File: config.mk
export PLATFORM = asap7
export DESIGN_NAME = res_phase_scheduler
export DESIGN_NICKNAME = d
export VERILOG_FILES = /design/src/rtl/res_phase_scheduler.sv
export SDC_FILE = /design/constraint.sdc
export NUM_CORES = 1
export LEC_CHECK = 0
export BUFFER_PORTS_ARGS = -buffer_cell BUFx3_ASAP7_75t_R
export CAP_MARGIN = 15
export CORE_MARGIN = 1.2
export CORE_UTILIZATION = 40
export CORNER = TC
export DETAILED_ROUTE_END_ITERATION = 7
export HOLD_SLACK_MARGIN = 15.0
export PLACE_DENSITY = 0.77
export SETUP_SLACK_MARGIN = 40.0
export SLEW_MARGIN = 20
export SYNTH_ARGS = -nofsm -noshare
export SYNTH_HDL_FRONTEND = slang
export SYNTH_SLANG_ARGS = --single-unit
File: constraint.sdc
# times in ps, capacitances in fF
create_clock -name clk -period 290 [get_ports clk]
set_clock_uncertainty 20 [all_clocks]
set_input_delay 43.5 -clock clk [delete_from_list [all_inputs] [get_ports clk]]
set_output_delay 43.5 -clock clk [all_outputs]
set_load 0.5 [all_outputs]
File: src/rtl/res_phase_scheduler.sv
`default_nettype none
// ============================================================================
// Module   : res_phase_scheduler
// Purpose  : Runs the distance-transform phases in order and arbitrates the
//            shared result-memory port between the active engine and the host.
// Revision : 1.0 - initial release
// ============================================================================
module res_phase_scheduler #(
    parameter int NPH      = 3,
    parameter int AW       = 14,
    parameter int DW       = 8,
    parameter int HOST_MAX = 15
) (
    input  logic              clk,
    input  logic              reset,
    input  logic              start,
    output logic              busy,
    output logic              done,
    output logic [1:0]        phase,
    output logic [NPH-1:0]    ph_start,
    input  logic [NPH-1:0]    ph_done,
    input  logic [NPH-1:0]    ph_req,
    input  logic [NPH-1:0]    ph_rd,
    input  logic [NPH-1:0]    ph_wr,
    input  logic [NPH*AW-1:0] ph_addr,
    input  logic [NPH*DW-1:0] ph_do,
    output logic [NPH-1:0]    ph_gnt,
    output logic [NPH-1:0]    ph_rvalid,
    input  logic              host_req,
    input  logic              host_wr,
    input  logic [AW-1:0]     host_addr,
    input  logic [DW-1:0]     host_do,
    output logic              host_gnt,
    output logic              host_rvalid,
    output logic [DW-1:0]     rdata,
    output logic              res_rd,
    output logic              res_wr,
    output logic [AW-1:0]     res_addr,
    output logic [DW-1:0]     res_do,
    input  logic [DW-1:0]     res_di
);

    localparam int c_OW      = $clog2(NPH + 1);
    localparam int c_HOST_ID = NPH;

    typedef enum logic [1:0] {
        S_IDLE = 2'd0,
        S_RUN  = 2'd1,
        S_DONE = 2'd2
    } state_t;

    state_t              r_state, w_state_nxt;
    logic [1:0]          r_phase, w_phase_nxt;
    logic [NPH-1:0]      r_ph_start, w_ph_start_nxt;
    logic [7:0]          r_hwait;
    logic                r_tag1_vld, r_tag2_vld;
    logic [c_OW-1:0]     r_tag1_own, r_tag2_own;

    logic                w_run, w_act_req, w_force, w_host_win, w_eng_win, w_grant;
    logic                w_op_rd, w_op_wr;
    logic [AW-1:0]       w_op_addr, w_eng_addr;
    logic [DW-1:0]       w_op_do, w_eng_do;
    logic [c_OW-1:0]     w_op_own;

    // Phase sequencing; ph_start is registered so it lands on the first RUN cycle
    always_comb begin
        w_state_nxt    = r_state;
        w_phase_nxt    = r_phase;
        w_ph_start_nxt = '0;
        case (r_state)
            S_IDLE, S_DONE: begin
                if (start) begin
                    w_state_nxt    = S_RUN;
                    w_phase_nxt    = 2'd0;
                    w_ph_start_nxt = NPH'(1);
                end
            end
            S_RUN: begin
                if (ph_done[r_phase]) begin
                    if (r_phase == 2'(NPH - 1)) begin
                        w_state_nxt = S_DONE;
                        w_phase_nxt = 2'd0;
                    end else begin
                        w_phase_nxt    = r_phase + 2'd1;
                        w_ph_start_nxt = NPH'(1) << (r_phase + 2'd1);
                    end
                end
            end
            default: begin
                w_state_nxt = S_IDLE;
                w_phase_nxt = 2'd0;
            end
        endcase
    end

    assign w_run      = (r_state == S_RUN);
    assign w_act_req  = w_run && ph_req[r_phase];
    assign w_force    = host_req && (r_hwait == 8'(HOST_MAX));
    assign w_host_win = host_req && (!w_act_req || w_force);
    assign w_eng_win  = w_act_req && !w_host_win;
    assign w_grant    = w_host_win || w_eng_win;
    assign w_eng_addr = ph_addr[32'(r_phase)*AW +: AW];
    assign w_eng_do   = ph_do[32'(r_phase)*DW +: DW];

    // Write takes precedence when an engine asserts rd and wr together
    always_comb begin
        w_op_rd   = 1'b0;
        w_op_wr   = 1'b0;
        w_op_addr = w_eng_addr;
        w_op_do   = w_eng_do;
        w_op_own  = c_OW'(r_phase);
        if (w_host_win) begin
            w_op_wr   = host_wr;
            w_op_rd   = !host_wr;
            w_op_addr = host_addr;
            w_op_do   = host_do;
            w_op_own  = c_OW'(c_HOST_ID);
        end else if (w_eng_win) begin
            w_op_wr = ph_wr[r_phase];
            w_op_rd = ph_rd[r_phase] && !ph_wr[r_phase];
        end
    end

    always_ff @(posedge clk or posedge reset) begin
        if (reset) begin
            r_state    <= S_IDLE;
            r_phase    <= 2'd0;
            r_ph_start <= '0;
            r_hwait    <= 8'd0;
            res_rd     <= 1'b0;
            res_wr     <= 1'b0;
            res_addr   <= '0;
            res_do     <= '0;
            r_tag1_vld <= 1'b0;
            r_tag1_own <= '0;
            r_tag2_vld <= 1'b0;
            r_tag2_own <= '0;
        end else begin
            r_state    <= w_state_nxt;
            r_phase    <= w_phase_nxt;
            r_ph_start <= w_ph_start_nxt;
            r_hwait    <= (host_req && !w_host_win) ? r_hwait + 8'd1 : 8'd0;
            res_rd     <= w_op_rd;
            res_wr     <= w_op_wr;
            if (w_grant) begin
                res_addr <= w_op_addr;
                res_do   <= w_op_do;
            end
            // Owner tag travels alongside the read so a phase change cannot misroute it
            r_tag1_vld <= w_op_rd;
            r_tag1_own <= w_op_own;
            r_tag2_vld <= r_tag1_vld;
            r_tag2_own <= r_tag1_own;
        end
    end

    genvar k;
    generate
        for (k = 0; k < NPH; k++) begin : g_eng
            assign ph_gnt[k]    = w_eng_win && (r_phase == 2'(k)) && !reset;
            assign ph_rvalid[k] = r_tag2_vld && (r_tag2_own == c_OW'(k));
        end
    endgenerate

    assign host_gnt    = w_host_win && !reset;
    assign host_rvalid = r_tag2_vld && (r_tag2_own == c_OW'(c_HOST_ID));
    assign busy        = w_run;
    assign done        = (r_state == S_DONE);
    assign phase       = r_phase;
    assign ph_start    = r_ph_start;
    assign rdata       = res_di;

endmodule
`default_nettype wire

==> results of run 1 <==
cells in the mapped netlist (2+ instances only):
library cell,number
AND2x2_ASAP7_75t_R,13
OA21x2_ASAP7_75t_R,19
OR3x1_ASAP7_75t_R,4
XOR2x2_ASAP7_75t_R,3
BUFx2_ASAP7_75t_R,27
DFFASRHQNx1_ASAP7_75t_R,44
NAND2x1_ASAP7_75t_R,23
NOR3x1_ASAP7_75t_R,2
AO222x2_ASAP7_75t_R,3
AO22x1_ASAP7_75t_R,6
AOI221x1_ASAP7_75t_R,18
AOI22x1_ASAP7_75t_R,2
OAI21x1_ASAP7_75t_R,4
INVx1_ASAP7_75t_R,76
AND3x1_ASAP7_75t_R,8
AO221x1_ASAP7_75t_R,2
AOI21x1_ASAP7_75t_R,19
AND5x1_ASAP7_75t_R,2
AO21x1_ASAP7_75t_R,10
AND4x1_ASAP7_75t_R,7
BUFx6f_ASAP7_75t_R,2
OR2x2_ASAP7_75t_R,4
OA211x2_ASAP7_75t_R,19
logic make-up (layout without fill, tap and decap cells):
group / count (synthesis) / count (layout) / synth area share, %
DFF: 44 / 44 / 38.8
buffers and inverters: 106 / 370 / 13.1
AOI/OAI and AO/OA: 105 / 105 / 32.1
other: 1 / 44 / 0.102
and+or+nand+nor: 66 / 66 / 14.8
xor gates and xnor gates: 3 / 3 / 1.12
path summary, 6_finish.rpt:
kind                       slack (ps)                      end                     from  cells past startpoint
setup / recovery                  -65                ph_gnt[0]     phase[1]$_DFFE_PP0P_                      7
hold / removal                     16    res_do[1]$_DFFE_PP0P_                    reset                      4
setup reg to reg                  -37  res_addr[8]$_DFFE_PP0P_     phase[1]$_DFFE_PP0P_                     10
hold reg to reg                    25  r_tag2_own[1]$_DFF_PP0_  r_tag1_own[1]$_DFF_PP0_                      1
max in group asynchronous         188  res_addr[7]$_DFFE_PP0P_                    reset                      4
min in group clk                   17  res_addr[9]$_DFFE_PP0P_             host_addr[9]                      5
where the power goes:
part / switching, mW / internal (mW)
clock network: 0.0558 / 0.0407
logic: 0.372 / 0.505
registers: 0.0461 / 0.272
critical path: stages (launching register included):
cell and delay [ps]:
DFFASRHQNx1_ASAP7_75t_R 70, BUFx6f_ASAP7_75t_R 23, AOI21x1_ASAP7_75t_R 11, OR3x1_ASAP7_75t_R 36, AOI211x1_ASAP7_75t_R 20, BUFx6f_ASAP7_75t_R 23, AND4x1_ASAP7_75t_R 31, BUFx3_ASAP7_75t_R 19
sequential cells by signal, summed over array words and instances, names as in the netlist, 2 cells and up:
register,flops
res_addr,14
phase,2
r_state,2
r_hwait,8
r_tag2_own,2
res_do,8
r_tag1_own,2
ph_start,3
cell type report:
cell class | instances | area (sq um)
clock buffers | 7 | 0.714
tie cells | 44 | 1.92
well taps | 74 | 2.16
repair buffers | 286 | 26.3
multi-input cells | 174 | 21.0
inverters | 77 | 3.51
flip-flops and latches | 44 | 16.7
fillers | 486 | 30.8
per-layer routing:
layer	vias to the layer above	GRT usage, %
M2	2226	19.0
M4	91	4.93
M5	2	3.68
M3	344	19.3
M7	-	0
M6	0	0.0382
M1	1658	-
through the flow:
step                cells  power (mW)  setup TNS [ps]  utilization (%)  hold WS [ps]
floorplan             368       0.782            -605                -          26.6
global placement      589       0.994           -99.7             58.9          27.2
detailed placement    589        1.01            -171             58.9          28.1
CTS                   694        1.23            -388             68.5          15.1
global route          706        1.34           -1400             70.1          15.1
finish                706        1.29           -1131             70.1          16.3
repair_timing:
item / 4_1_cts / 5_1_grt
pin swaps: 33 / 19
cloned: 2 / 1
resized for setup: 37 / 18
setup buffers: 16 / 9
endpoints found under the setup margin: 51 / 51
hold buffers: 80 / 2
endpoints found under the hold margin: 50 / 2
cell usage in the layout, fill, tap and decap left out, types with 3 or more instances in the layout:
cell type,Yosys,layout
OR2x2_ASAP7_75t_R,4,4
INVx1_ASAP7_75t_R,76,72
AO222x2_ASAP7_75t_R,3,3
AND2x4_ASAP7_75t_R,0,4
AND2x2_ASAP7_75t_R,13,9
BUFx2_ASAP7_75t_R,27,88
AND4x1_ASAP7_75t_R,7,7
TIEHIx1_ASAP7_75t_R,1,44
BUFx12f_ASAP7_75t_R,0,4
AOI21x1_ASAP7_75t_R,19,19
DFFASRHQNx1_ASAP7_75t_R,44,44
AND3x1_ASAP7_75t_R,8,8
XOR2x2_ASAP7_75t_R,3,3
OA211x2_ASAP7_75t_R,19,19
OAI21x1_ASAP7_75t_R,4,4
OA21x2_ASAP7_75t_R,19,19
AO21x1_ASAP7_75t_R,10,10
AOI221x1_ASAP7_75t_R,18,18
OR3x1_ASAP7_75t_R,4,4
BUFx3_ASAP7_75t_R,0,170
AO22x1_ASAP7_75t_R,6,5
BUFx6f_ASAP7_75t_R,2,28
NAND2x1_ASAP7_75t_R,23,23
==> summary.md, run 1 <==
| Metric | Value |
|---|---|
| Result of the run | `finished with violations` |
| Violated checks | `negative setup slack` |
| Placed wire-length estimate | `about 940 microns` |
| Maximum operating frequency | `~2800 MHz` |
| Maximum clock insertion buffer count | `2` |
| Part of the Yosys area used for sequential elements | `38.8%` |
| First-pass GRT wire length | `~2000 microns` |
| Via total after detailed routing | `roughly 4.3k` |
| Number of nets in the final layout | `~750` |
| Per-cell via count in the routed design | `approximately 6.1` |
| Floorplan Core Area | `103 sq um` |
| Average wire length per cell after detail routing | `about 1.9 microns` |
| CP Launch Type | `register` |
| Boundary Pins | `160` |
| Final number of max-transition violations | `0` |
| Required time of the worst setup path | `227 ps` |
| ANT nets after route | `0` |
| Power density over the cells | `~18,000 mW/mm^2` |
| Fin area | `just over 70 sq um` |
| Cell Area, Synth | `roughly 43 sq um` |
| Slew Limit Headroom | `around two thirds` |
| M4 routed wirelength | `183 microns` |
| Number of design rule violations left after detail routing | `0` |
| Total of warnings raised by yosys | `1` |
| Die ar. | `~160 sq um` |
| WL M3 | `649 microns` |
| Placed cell area | `~60 sq um` |
| Share of final-layout standard cells stronger than drive strength 1 | `between 50% and 60%` |
| Clock Tree Root | `BUFx2_ASAP7_75t_R` |
| Max-cap check violation count | `0` |
| GRT Residual Overflow | `0` |
| 1st-pass router iterations | `4` |
| Standard-cell rows | `37` |
| Vias in the first global route | `roughly 4.4k` |
| Number of distinct library cells after synthesis | `31` |
| Primary flip-flop cell chosen by synthesis mapping | `DFFASRHQNx1_ASAP7_75t_R` |
| Maximum resistive drop on vdd | `0.00763 V` |
| Total of endpoints with negative setup slack in the final report | `44` |
| Crit Path Max Fanout | `6` |
| Register clock-pin slew on the reported worst setup and hold paths | `between 40 and 50 ps` |
| Total routing resource utilization after global routing | `a little under a tenth` |
| Unrepaired setup endpoints after global routing | `yes` |
| Routability-driven placement congestion ratio | `around 0.6` |
| Top post-synthesis cells by area | `DFFASRHQNx1_ASAP7_75t_R (39%), AOI221x1_ASAP7_75t_R (8.5%), INVx1_ASAP7_75t_R (7.7%)` |
| Post-synthesis cell type with the largest combined area | `DFFASRHQNx1_ASAP7_75t_R` |
| Number of buffers added on ports | `approximately 140` |
| Horiz. Die Dim | `12.8 microns` |
| FF+latch count, synth | `44` |
| Number of buffers added by the clock tree synthesis step | `5` |
| Total count of hold-check failures in the final report | `0` |
| Average cell area after synthesis | `about 0.13 sq um` |
| Routed length on M2 | `between 400 and 500 microns` |
| Transition at the pin with the smallest max-transition slack | `between 100 and 150 ps` |
| Post-Syn Instances | `325` |
| Number of antenna diodes | `0` |
| Type of the tightest min-delay check | `in2async` |
| Share of the synthesized area in the top cell type | `~39%` |
| Fraction of registers with async set or reset after synthesis | `100%` |
| Number of levels the H-tree was split into | `2` |
| TritonCTS clock tree | `built` |
| Cell leakage power | `61.2 nW` |
| Initial Utilization | `41.7%` |
| Min setup slack post-route | `-64.6 ps` |
| Final period utilization | `122%` |
| Violation count after the first detailed-routing iteration | `79` |
| Critical setup path kind | `reg2out` |
| Final Routed Wirelength | `1330 microns` |
| Maximum number of pins on one net before global-route repair | `57` |
| Clock Sink Count | `44` |
| Area growth syn-to-layout | `68.1%` |
| Insertion delay to the later sink of the worst-skew pair | `between 50 and 60 ps` |
| Critical path capture point type | `output pin` |
| Final period demand of the worst path | `about 350 ps` |
| Setup Slack @ Placement | `-11.0 ps` |
| Overall die height | `12.8 microns` |
| Crit path arrival time | `around 290 ps` |
(Power assumes the default switching activity.)
==> run 2, diff against run 1 <==
--- a/config.mk
+++ b/config.mk
@@ -12,7 +12,8 @@
 export CORNER = TC
 export DETAILED_ROUTE_END_ITERATION = 7
 export HOLD_SLACK_MARGIN = 15.0
-export PLACE_DENSITY = 0.77
+export PLACE_DENSITY = 0.74
+export RECOVER_POWER = 50
 export SETUP_SLACK_MARGIN = 40.0
 export SLEW_MARGIN = 20
 export SYNTH_ARGS = -nofsm -noshare
==> constraint.sdc (replaced) <==
# times in ps, capacitances in fF
create_clock -name clk -period 430 [get_ports clk]
set_clock_uncertainty 20 [all_clocks]
set_input_delay 64.5 -clock clk [delete_from_list [all_inputs] [get_ports clk]]
set_output_delay 64.5 -clock clk [all_outputs]
set_load 0.5 [all_outputs]
==> summary.md, run 2 (synthesized netlist as in run 1, its figures left out) <==
| Metric | Value |
|---|---|
| Combined area of the multi-input logic cells | `20.6 sq um (-1.8%)` |
| Total of endpoints with negative setup slack in the final report | `0 (-100%)` |
| Clock Sink Count | `44 (unchanged)` |
| Depth of the most critical reg-to-reg path | `6 (-4)` |
| Endpoint with the worst hold slack | `res_do[2]$_DFFE_PP0P_` |
| Via total after detailed routing | `3,817 (-12%)` |
| Die ar. | `163 sq um (unchanged)` |
| CP Launch Type | `register` |
| Hold Path Depth | `4` |
| Setup Slack @ Placement | `95.8 ps (+107 ps)` |
| Non-filler cells, final | `607 (-14%)` |
| Clock Tree Root | `BUFx2_ASAP7_75t_R` |
| Share of final-layout standard cells stronger than drive strength 1 | `48.8% (-9.0 points)` |
| Floorplan Core Area | `103 sq um (unchanged)` |
| Max-cap check violation count | `0 (unchanged)` |
| Filler cell count | `596 (+23%)` |
| Horiz. Die Dim | `12.8 microns (unchanged)` |
| Placed wire-length estimate | `855 microns (-9.0%)` |
| Number of design rule violations left after detail routing | `0 (unchanged)` |
| Worst R2R Start | `phase[1]$_DFFE_PP0P_` |
| Final Routed Wirelength | `1080 microns (-19%)` |
| Initial Utilization | `41.7% (unchanged)` |
| Area growth syn-to-layout | `42.2%` |
| ANT nets after route | `0 (unchanged)` |
| Crit Path Max Fanout | `5 (-1)` |
| Per-cell via count in the routed design | `6.29 (+2.7%)` |
| Number of buffers added by the clock tree synthesis step | `5 (unchanged)` |
| Min setup slack post-route | `52.3 ps (+117 ps)` |
| Maximum number of pins on one net before global-route repair | `46 (-19%)` |
| Total count of hold-check failures in the final report | `0 (unchanged)` |
| Critical setup path kind | `reg2out` |
| Routability-driven placement congestion ratio | `0.555 (-5.0%)` |
| Post-layout total power | `0.693 mW (-46%)` |
| Most frequent cells in the layout | `BUFx3_ASAP7_75t_R (142), INVx1_ASAP7_75t_R (76), BUFx2_ASAP7_75t_R (50), DFFASRHQNx1_ASAP7_75t_R (44), TIEHIx1_ASAP7_75t_R (44)` |
| TritonCTS clock tree | `built` |
| Unrepaired setup endpoints after global routing | `no` |
| Final period demand of the worst path | `approximately 380 ps` |
| Final period utilization | `between 80% and 90%` |
| Cell leakage power | `44.3 nW (-28%)` |
| Maximum resistive drop on vdd | `0.00451 V (-41%)` |
| Maximum operating frequency | `about 2600 MHz` |
| Slew Limit Headroom | `59.7% (-7.8 points)` |
| Total routing resource utilization after global routing | `7.96% (-1.6 points)` |
| Crit path arrival time | `293 ps (+2 ps)` |
| Number of nets in the final layout | `645 (-13%)` |
| Result of the run | `complete, no violations` |
| Number of buffers added on ports | `143 (unchanged)` |
| Critical path capture point type | `output pin` |
| Violation count after the first detailed-routing iteration | `72 (-8.9%)` |
| Overall die height | `12.8 microns (unchanged)` |
| Boundary Pins | `160 (unchanged)` |
| Leading cell type in the layout, fill and taps excluded | `BUFx3_ASAP7_75t_R` |
| Largest registers | `res_addr (14), r_hwait (8), res_do (8)` |
| Setup TNS | `0 ps (+1131 ps)` |
| Seq. cell area | `16.7 sq um (unchanged)` |
| Final number of max-transition violations | `0 (unchanged)` |
| Number of levels the H-tree was split into | `2 (unchanged)` |
| Startpoint of the most critical hold path | `host_do[2]` |
| Standard-cell rows | `37 (unchanged)` |
| Vias in the first global route | `3,706 (-15%)` |
| Largest register by flop count | `res_addr` |
| Register-to-Register Setup Slack | `99 ps (+136 ps)` |
| Insertion delay to the later sink of the worst-skew pair | `54 ps (about the same)` |
| Max FFs per register | `14 (unchanged)` |
| Power density over the cells | `11,300 mW/mm^2 (-37%)` |
| Type of the tightest min-delay check | `in2reg` |
| Transition at the pin with the smallest max-transition slack | `129 ps (+25.0 ps)` |
| Capture point of the worst reg-to-reg path | `phase[0]$_DFFE_PP0P_` |
| Number of antenna diodes | `0 (unchanged)` |
| Average wire length per cell after detail routing | `1.78 microns (-5.6%)` |
| First-pass GRT wire length | `1710 microns (-16%)` |
| GRT Residual Overflow | `0 (unchanged)` |
| Required time of the worst setup path | `346 ps (+119 ps)` |
| Register clock-pin slew on the reported worst setup and hold paths | `39 ps (about the same)` |
| Cell count after placement | `564 (-4.2%)` |
| Maximum clock insertion buffer count | `2 (unchanged)` |
| 1st-pass router iterations | `3 (-1)` |
## run 2: cell types whose count changed in the layout (fill, tap and decap cells not counted), moves of 2 or more
cell and delta:
BUFx2_ASAP7_75t_R -38, INVx4_ASAP7_75t_R -2, BUFx3_ASAP7_75t_R -28, BUFx12f_ASAP7_75t_R -4, BUFx6f_ASAP7_75t_R -28, AND2x2_ASAP7_75t_R +4, INVx1_ASAP7_75t_R +4, AND2x4_ASAP7_75t_R -4
## run 2: routing by layer
layer / routed length (microns) / track usage (%)
M4: 117 / 3.02
M7: 0 / 0
M6: 0 / 0.0764
M5: 104 / 4.58
M2: 364 / 16.3
M3: 495 / 15.4
## run 2: layout make-up
type,count,area share [%]
multi-input combinational,174,33.7
inverter,77,5.54
clock buffer,8,1.12
timing repair buffer,186,25.6
tap,74,3.53
tie,44,3.15
sequential,44,27.3
## run 2: stage by stage
step,hold WS [ps],cell area (sq um),utilization (%)
after detailed placement,27.6,58.0,56.3
after floorplan,26.6,44.9,-
after global routing,18.7,61.1,59.3
after global placement,27.3,58.0,56.3
after CTS,16.1,61.1,59.3
final,22.4,61.1,59.3
## run 2: how the worst max path moves through the flow
stage | startpoint | to | slack, ps | cells after the start
floorplan | r_hwait[0]$_DFF_PP0_ | ph_gnt[0] | 85 | 5
CTS | r_hwait[2]$_DFF_PP0_ | ph_gnt[1] | 44 | 5
detailed placement | phase[1]$_DFFE_PP0P_ | res_addr[8]$_DFFE_PP0P_ | 96 | 6
finish | r_hwait[2]$_DFF_PP0_ | ph_gnt[0] | 52 | 5
global placement | phase[1]$_DFFE_PP0P_ | res_addr[8]$_DFFE_PP0P_ | 99 | 6
global route | r_hwait[2]$_DFF_PP0_ | ph_gnt[0] | 40 | 5
## run 2: where the power goes
| group | total [mW] | switching (mW) | internal (mW) | leakage, nW |
|---|---|---|---|---|
| Combinational | 0.417 | 0.203 | 0.214 | 36.0 |
| Clock | 0.0611 | 0.0369 | 0.0242 | 0.716 |
| Sequential | 0.215 | 0.0318 | 0.184 | 7.51 |
| Total | 0.693 | 0.272 | 0.422 | 44.3 |
## run 2: worst max-delay path: stages (launching register included)
cell                     delay [ps]
DFFASRHQNx1_ASAP7_75t_R          73
OR4x2_ASAP7_75t_R                62
NOR3x2_ASAP7_75t_R               21
AOI211x1_ASAP7_75t_R             34
AND4x1_ASAP7_75t_R               30
BUFx3_ASAP7_75t_R                18
## run 2: repair_timing
item | in CTS | in global routing
endpoints found under the setup margin | 3 | 3
setup buffers | 4 | 2
hold buffers | 28 | 1
hold endpoints to repair | 38 | 1
pin swaps | 0 | 1
resized for setup | 1 | 0
==> run 3, diff against run 2 <==
--- a/config.mk
+++ b/config.mk
@@ -12,10 +12,9 @@
 export CORNER = TC
 export DETAILED_ROUTE_END_ITERATION = 7
 export HOLD_SLACK_MARGIN = 15.0
-export PLACE_DENSITY = 0.74
+export PLACE_DENSITY = 0.77
 export RECOVER_POWER = 50
 export SETUP_SLACK_MARGIN = 40.0
-export SLEW_MARGIN = 20
 export SYNTH_ARGS = -nofsm -noshare
 export SYNTH_HDL_FRONTEND = slang
 export SYNTH_SLANG_ARGS = --single-unit
==> constraint.sdc (replaced) <==
# times in ps, capacitances in fF
create_clock -name clk -period 347 [get_ports clk]
set_clock_uncertainty 20 [all_clocks]
set_input_delay 52.05 -clock clk [delete_from_list [all_inputs] [get_ports clk]]
set_output_delay 52.05 -clock clk [all_outputs]
set_load 0.5 [all_outputs]
==> summary.md, run 3 (synthesized netlist as in run 1, its figures left out) <==
| Metric | Value |
|---|---|
| Result of the run | `finished with violations` |
| Violated checks | `negative setup slack` |
| TritonCTS clock tree | `built` |
| Number of design rule violations left after detail routing | `0 (unchanged)` |
| Total of endpoints with negative setup slack in the final report | `6 (+6)` |
| ANT nets after route | `0 (unchanged)` |
| Routability-driven placement congestion ratio | `0.588 (+6.0%)` |
| GRT Residual Overflow | `0 (unchanged)` |
| Largest registers | `res_addr (14), r_hwait (8), res_do (8)` |
| Critical setup path kind | `reg2out` |
| Die ar. | `163 sq um (unchanged)` |
| Maximum number of pins on one net before global-route repair | `49 (+6.5%)` |
| Clock Sink Count | `44 (unchanged)` |
| Maximum resistive drop on vdd | `0.00635 V (+41%)` |
| Total count of hold-check failures in the final report | `0 (unchanged)` |
| Horiz. Die Dim | `12.8 microns (unchanged)` |
| Setup Slack @ Placement | `26.8 ps (-69.0 ps)` |
| Hold WS | `18.8 ps (-3.68 ps)` |
| Total routing resource utilization after global routing | `9.09% (+1.1 points)` |
| Initial Utilization | `41.7% (unchanged)` |
| Most frequent cells in the layout | `BUFx3_ASAP7_75t_R (158), BUFx2_ASAP7_75t_R (93), INVx1_ASAP7_75t_R (76), DFFASRHQNx1_ASAP7_75t_R (44), TIEHIx1_ASAP7_75t_R (44)` |
| 1st-pass router iterations | `4 (+1)` |
| Number of buffers added by the clock tree synthesis step | `5 (unchanged)` |
| Cell leakage power | `55.3 nW (+25%)` |
| Max FFs per register | `14 (unchanged)` |
| Final number of max-transition violations | `0 (unchanged)` |
| Area growth syn-to-layout | `60.5%` |
| Power density over the cells | `14,600 mW/mm^2 (+29%)` |
| Filler cell count | `528 (-11%)` |
| WL M3 | `614 microns (+24%)` |
| Final period demand of the worst path | `around 370 ps` |
| Transition at the pin with the smallest max-transition slack | `118 ps (-11.1 ps)` |
| Boundary Pins | `160 (unchanged)` |
| Routed length on M2 | `380 microns (+4.4%)` |
| Cell type of the slowest stage on the worst timing path | `DFFASRHQNx1_ASAP7_75t_R` |
| Number of nets in the final layout | `721 (+12%)` |
| Register clock-pin slew on the reported worst setup and hold paths | `42 ps (+3 ps)` |
| Number of antenna diodes | `0 (unchanged)` |
| Placed cell area | `58.9 sq um (+1.5%)` |
| Vias in the first global route | `4,198 (+13%)` |
| Crit-path cells | `AOI21x1, OR3x2, AOI211x1, AND4x1, BUFx3` |
| Final period utilization | `105%` |
| Floorplan Core Area | `103 sq um (unchanged)` |
| Final Routed Wirelength | `1280 microns (+18%)` |
| Largest register by flop count | `res_addr` |
| Critical path capture point type | `output pin` |
| Leading cell type in the layout, fill and taps excluded | `BUFx3_ASAP7_75t_R` |
| Maximum operating frequency | `roughly 2700 MHz` |
| M4 routed wirelength | `145 microns (+24%)` |
| Delay of the slowest critical-path stage | `86 ps (+13 ps)` |
| Fin area | `69.0 sq um (+13%)` |
| Number of levels the H-tree was split into | `2 (unchanged)` |
| Average wire length per cell after detail routing | `1.87 microns (+4.7%)` |
| Placed wire-length estimate | `922 microns (+7.8%)` |
| Per-cell via count in the routed design | `6.20 (-1.4%)` |
| Overall die height | `12.8 microns (unchanged)` |
| Clock Tree Root | `BUFx2_ASAP7_75t_R` |
| Type of the tightest min-delay check | `in2reg` |
| Share of final-layout standard cells stronger than drive strength 1 | `55.5% (+6.7 points)` |
| Slew Limit Headroom | `63.2% (+3.5 points)` |
| First-pass GRT wire length | `1940 microns (+14%)` |
| Standard-cell rows | `37 (unchanged)` |
| Via total after detailed routing | `4,235 (+11%)` |
| Number of buffers added on ports | `143 (unchanged)` |
| Util after Layout | `67.0% (+7.7 points)` |
| Crit path arrival time | `293 ps (about the same)` |
| Crit Path Max Fanout | `6 (+1)` |
| Unrepaired setup endpoints after global routing | `yes` |
| CP Launch Type | `register` |
| Violation count after the first detailed-routing iteration | `58 (-19%)` |
| Insertion delay to the later sink of the worst-skew pair | `57 ps (+3 ps)` |
| Max-cap check violation count | `0 (unchanged)` |
| Maximum clock insertion buffer count | `2 (unchanged)` |
| Required time of the worst setup path | `275 ps (-71 ps)` |
| Min setup slack post-route | `-18.4 ps (-70.8 ps)` |
| Post-layout total power | `1.01 mW (+46%)` |
## run 3: cell types whose count changed in the layout (fill, tap and decap cells not counted), sizes merged
cell,before,now
BUF,194,270
## run 3: cell type report
type	count	area (sq um)	area share [%]
tap	74	2.16	3.13
timing repair buffer	262	23.0	33.4
multi-input combinational	174	20.9	30.3
clock buffer	8	0.948	1.37
sequential	44	16.7	24.2
tie	44	1.92	2.79
inverter	77	3.38	4.90
## run 3: worst paths after layout
check	start	end	slack, ps	cells after the start
hold reg to reg	r_tag1_own[1]$_DFF_PP0_	r_tag2_own[1]$_DFF_PP0_	24	1
min in group asynchronous	reset	res_addr[9]$_DFFE_PP0P_	43	5
setup reg to reg	phase[1]$_DFFE_PP0P_	phase[0]$_DFFE_PP0P_	-1	10
setup / recovery	phase[1]$_DFFE_PP0P_	ph_gnt[2]	-18	5
max in group asynchronous	reset	res_addr[11]$_DFFE_PP0P_	195	5
hold / removal	ph_done[2]	r_state[0]$_DFFE_PP0P_	19	4
## run 3: what timing repair did
action | in CTS | in global routing
setup buffers | 11 | 12
hold buffers | 76 | 1
gates cloned | 1 | 2
setup endpoints to repair | 26 | 31
gates resized for setup | 9 | 20
endpoints found under the hold margin | 57 | 1
pin swaps | 8 | 15
## run 3: worst max-delay path: cells and delay by family (launching register included)
kind	cells	cell delay (ps)
and+or+nand+nor	2	81
DFF	1	86
buffers and inverters	1	19
AOI/OAI and AO/OA	2	50
## run 3: report_power, final
| part | internal, mW | switching [mW] | leakage (nW) |
|---|---|---|---|
| combinational | 0.358 | 0.287 | 46.6 |
| clock | 0.0483 | 0.0490 | 1.19 |
| sequential | 0.227 | 0.0395 | 7.51 |
| total | 0.633 | 0.376 | 55.3 |
## run 3: routing by layer
| metal | vias up | global-route usage (%) | part of all wire, % |
|---|---|---|---|
| M1 | 1611 | - | - |
| M2 | 2176 | 17.0 | 30 |
| M3 | 332 | 18.7 | 48 |
| M4 | 108 | 3.14 | 11 |
| M5 | 8 | 5.75 | 10 |
| M6 | 0 | 0.115 | 0.078 |
| M7 | - | 0 | 0 |
## run 3: metrics by stage
stage	instances	setup TNS [ps]
2_1_floorplan	368	0
3_3_place_gp	572	0
3_5_place_dp	572	0
4_1_cts	668	-41.7
5_1_grt	683	-119
6_report	683	-66.6
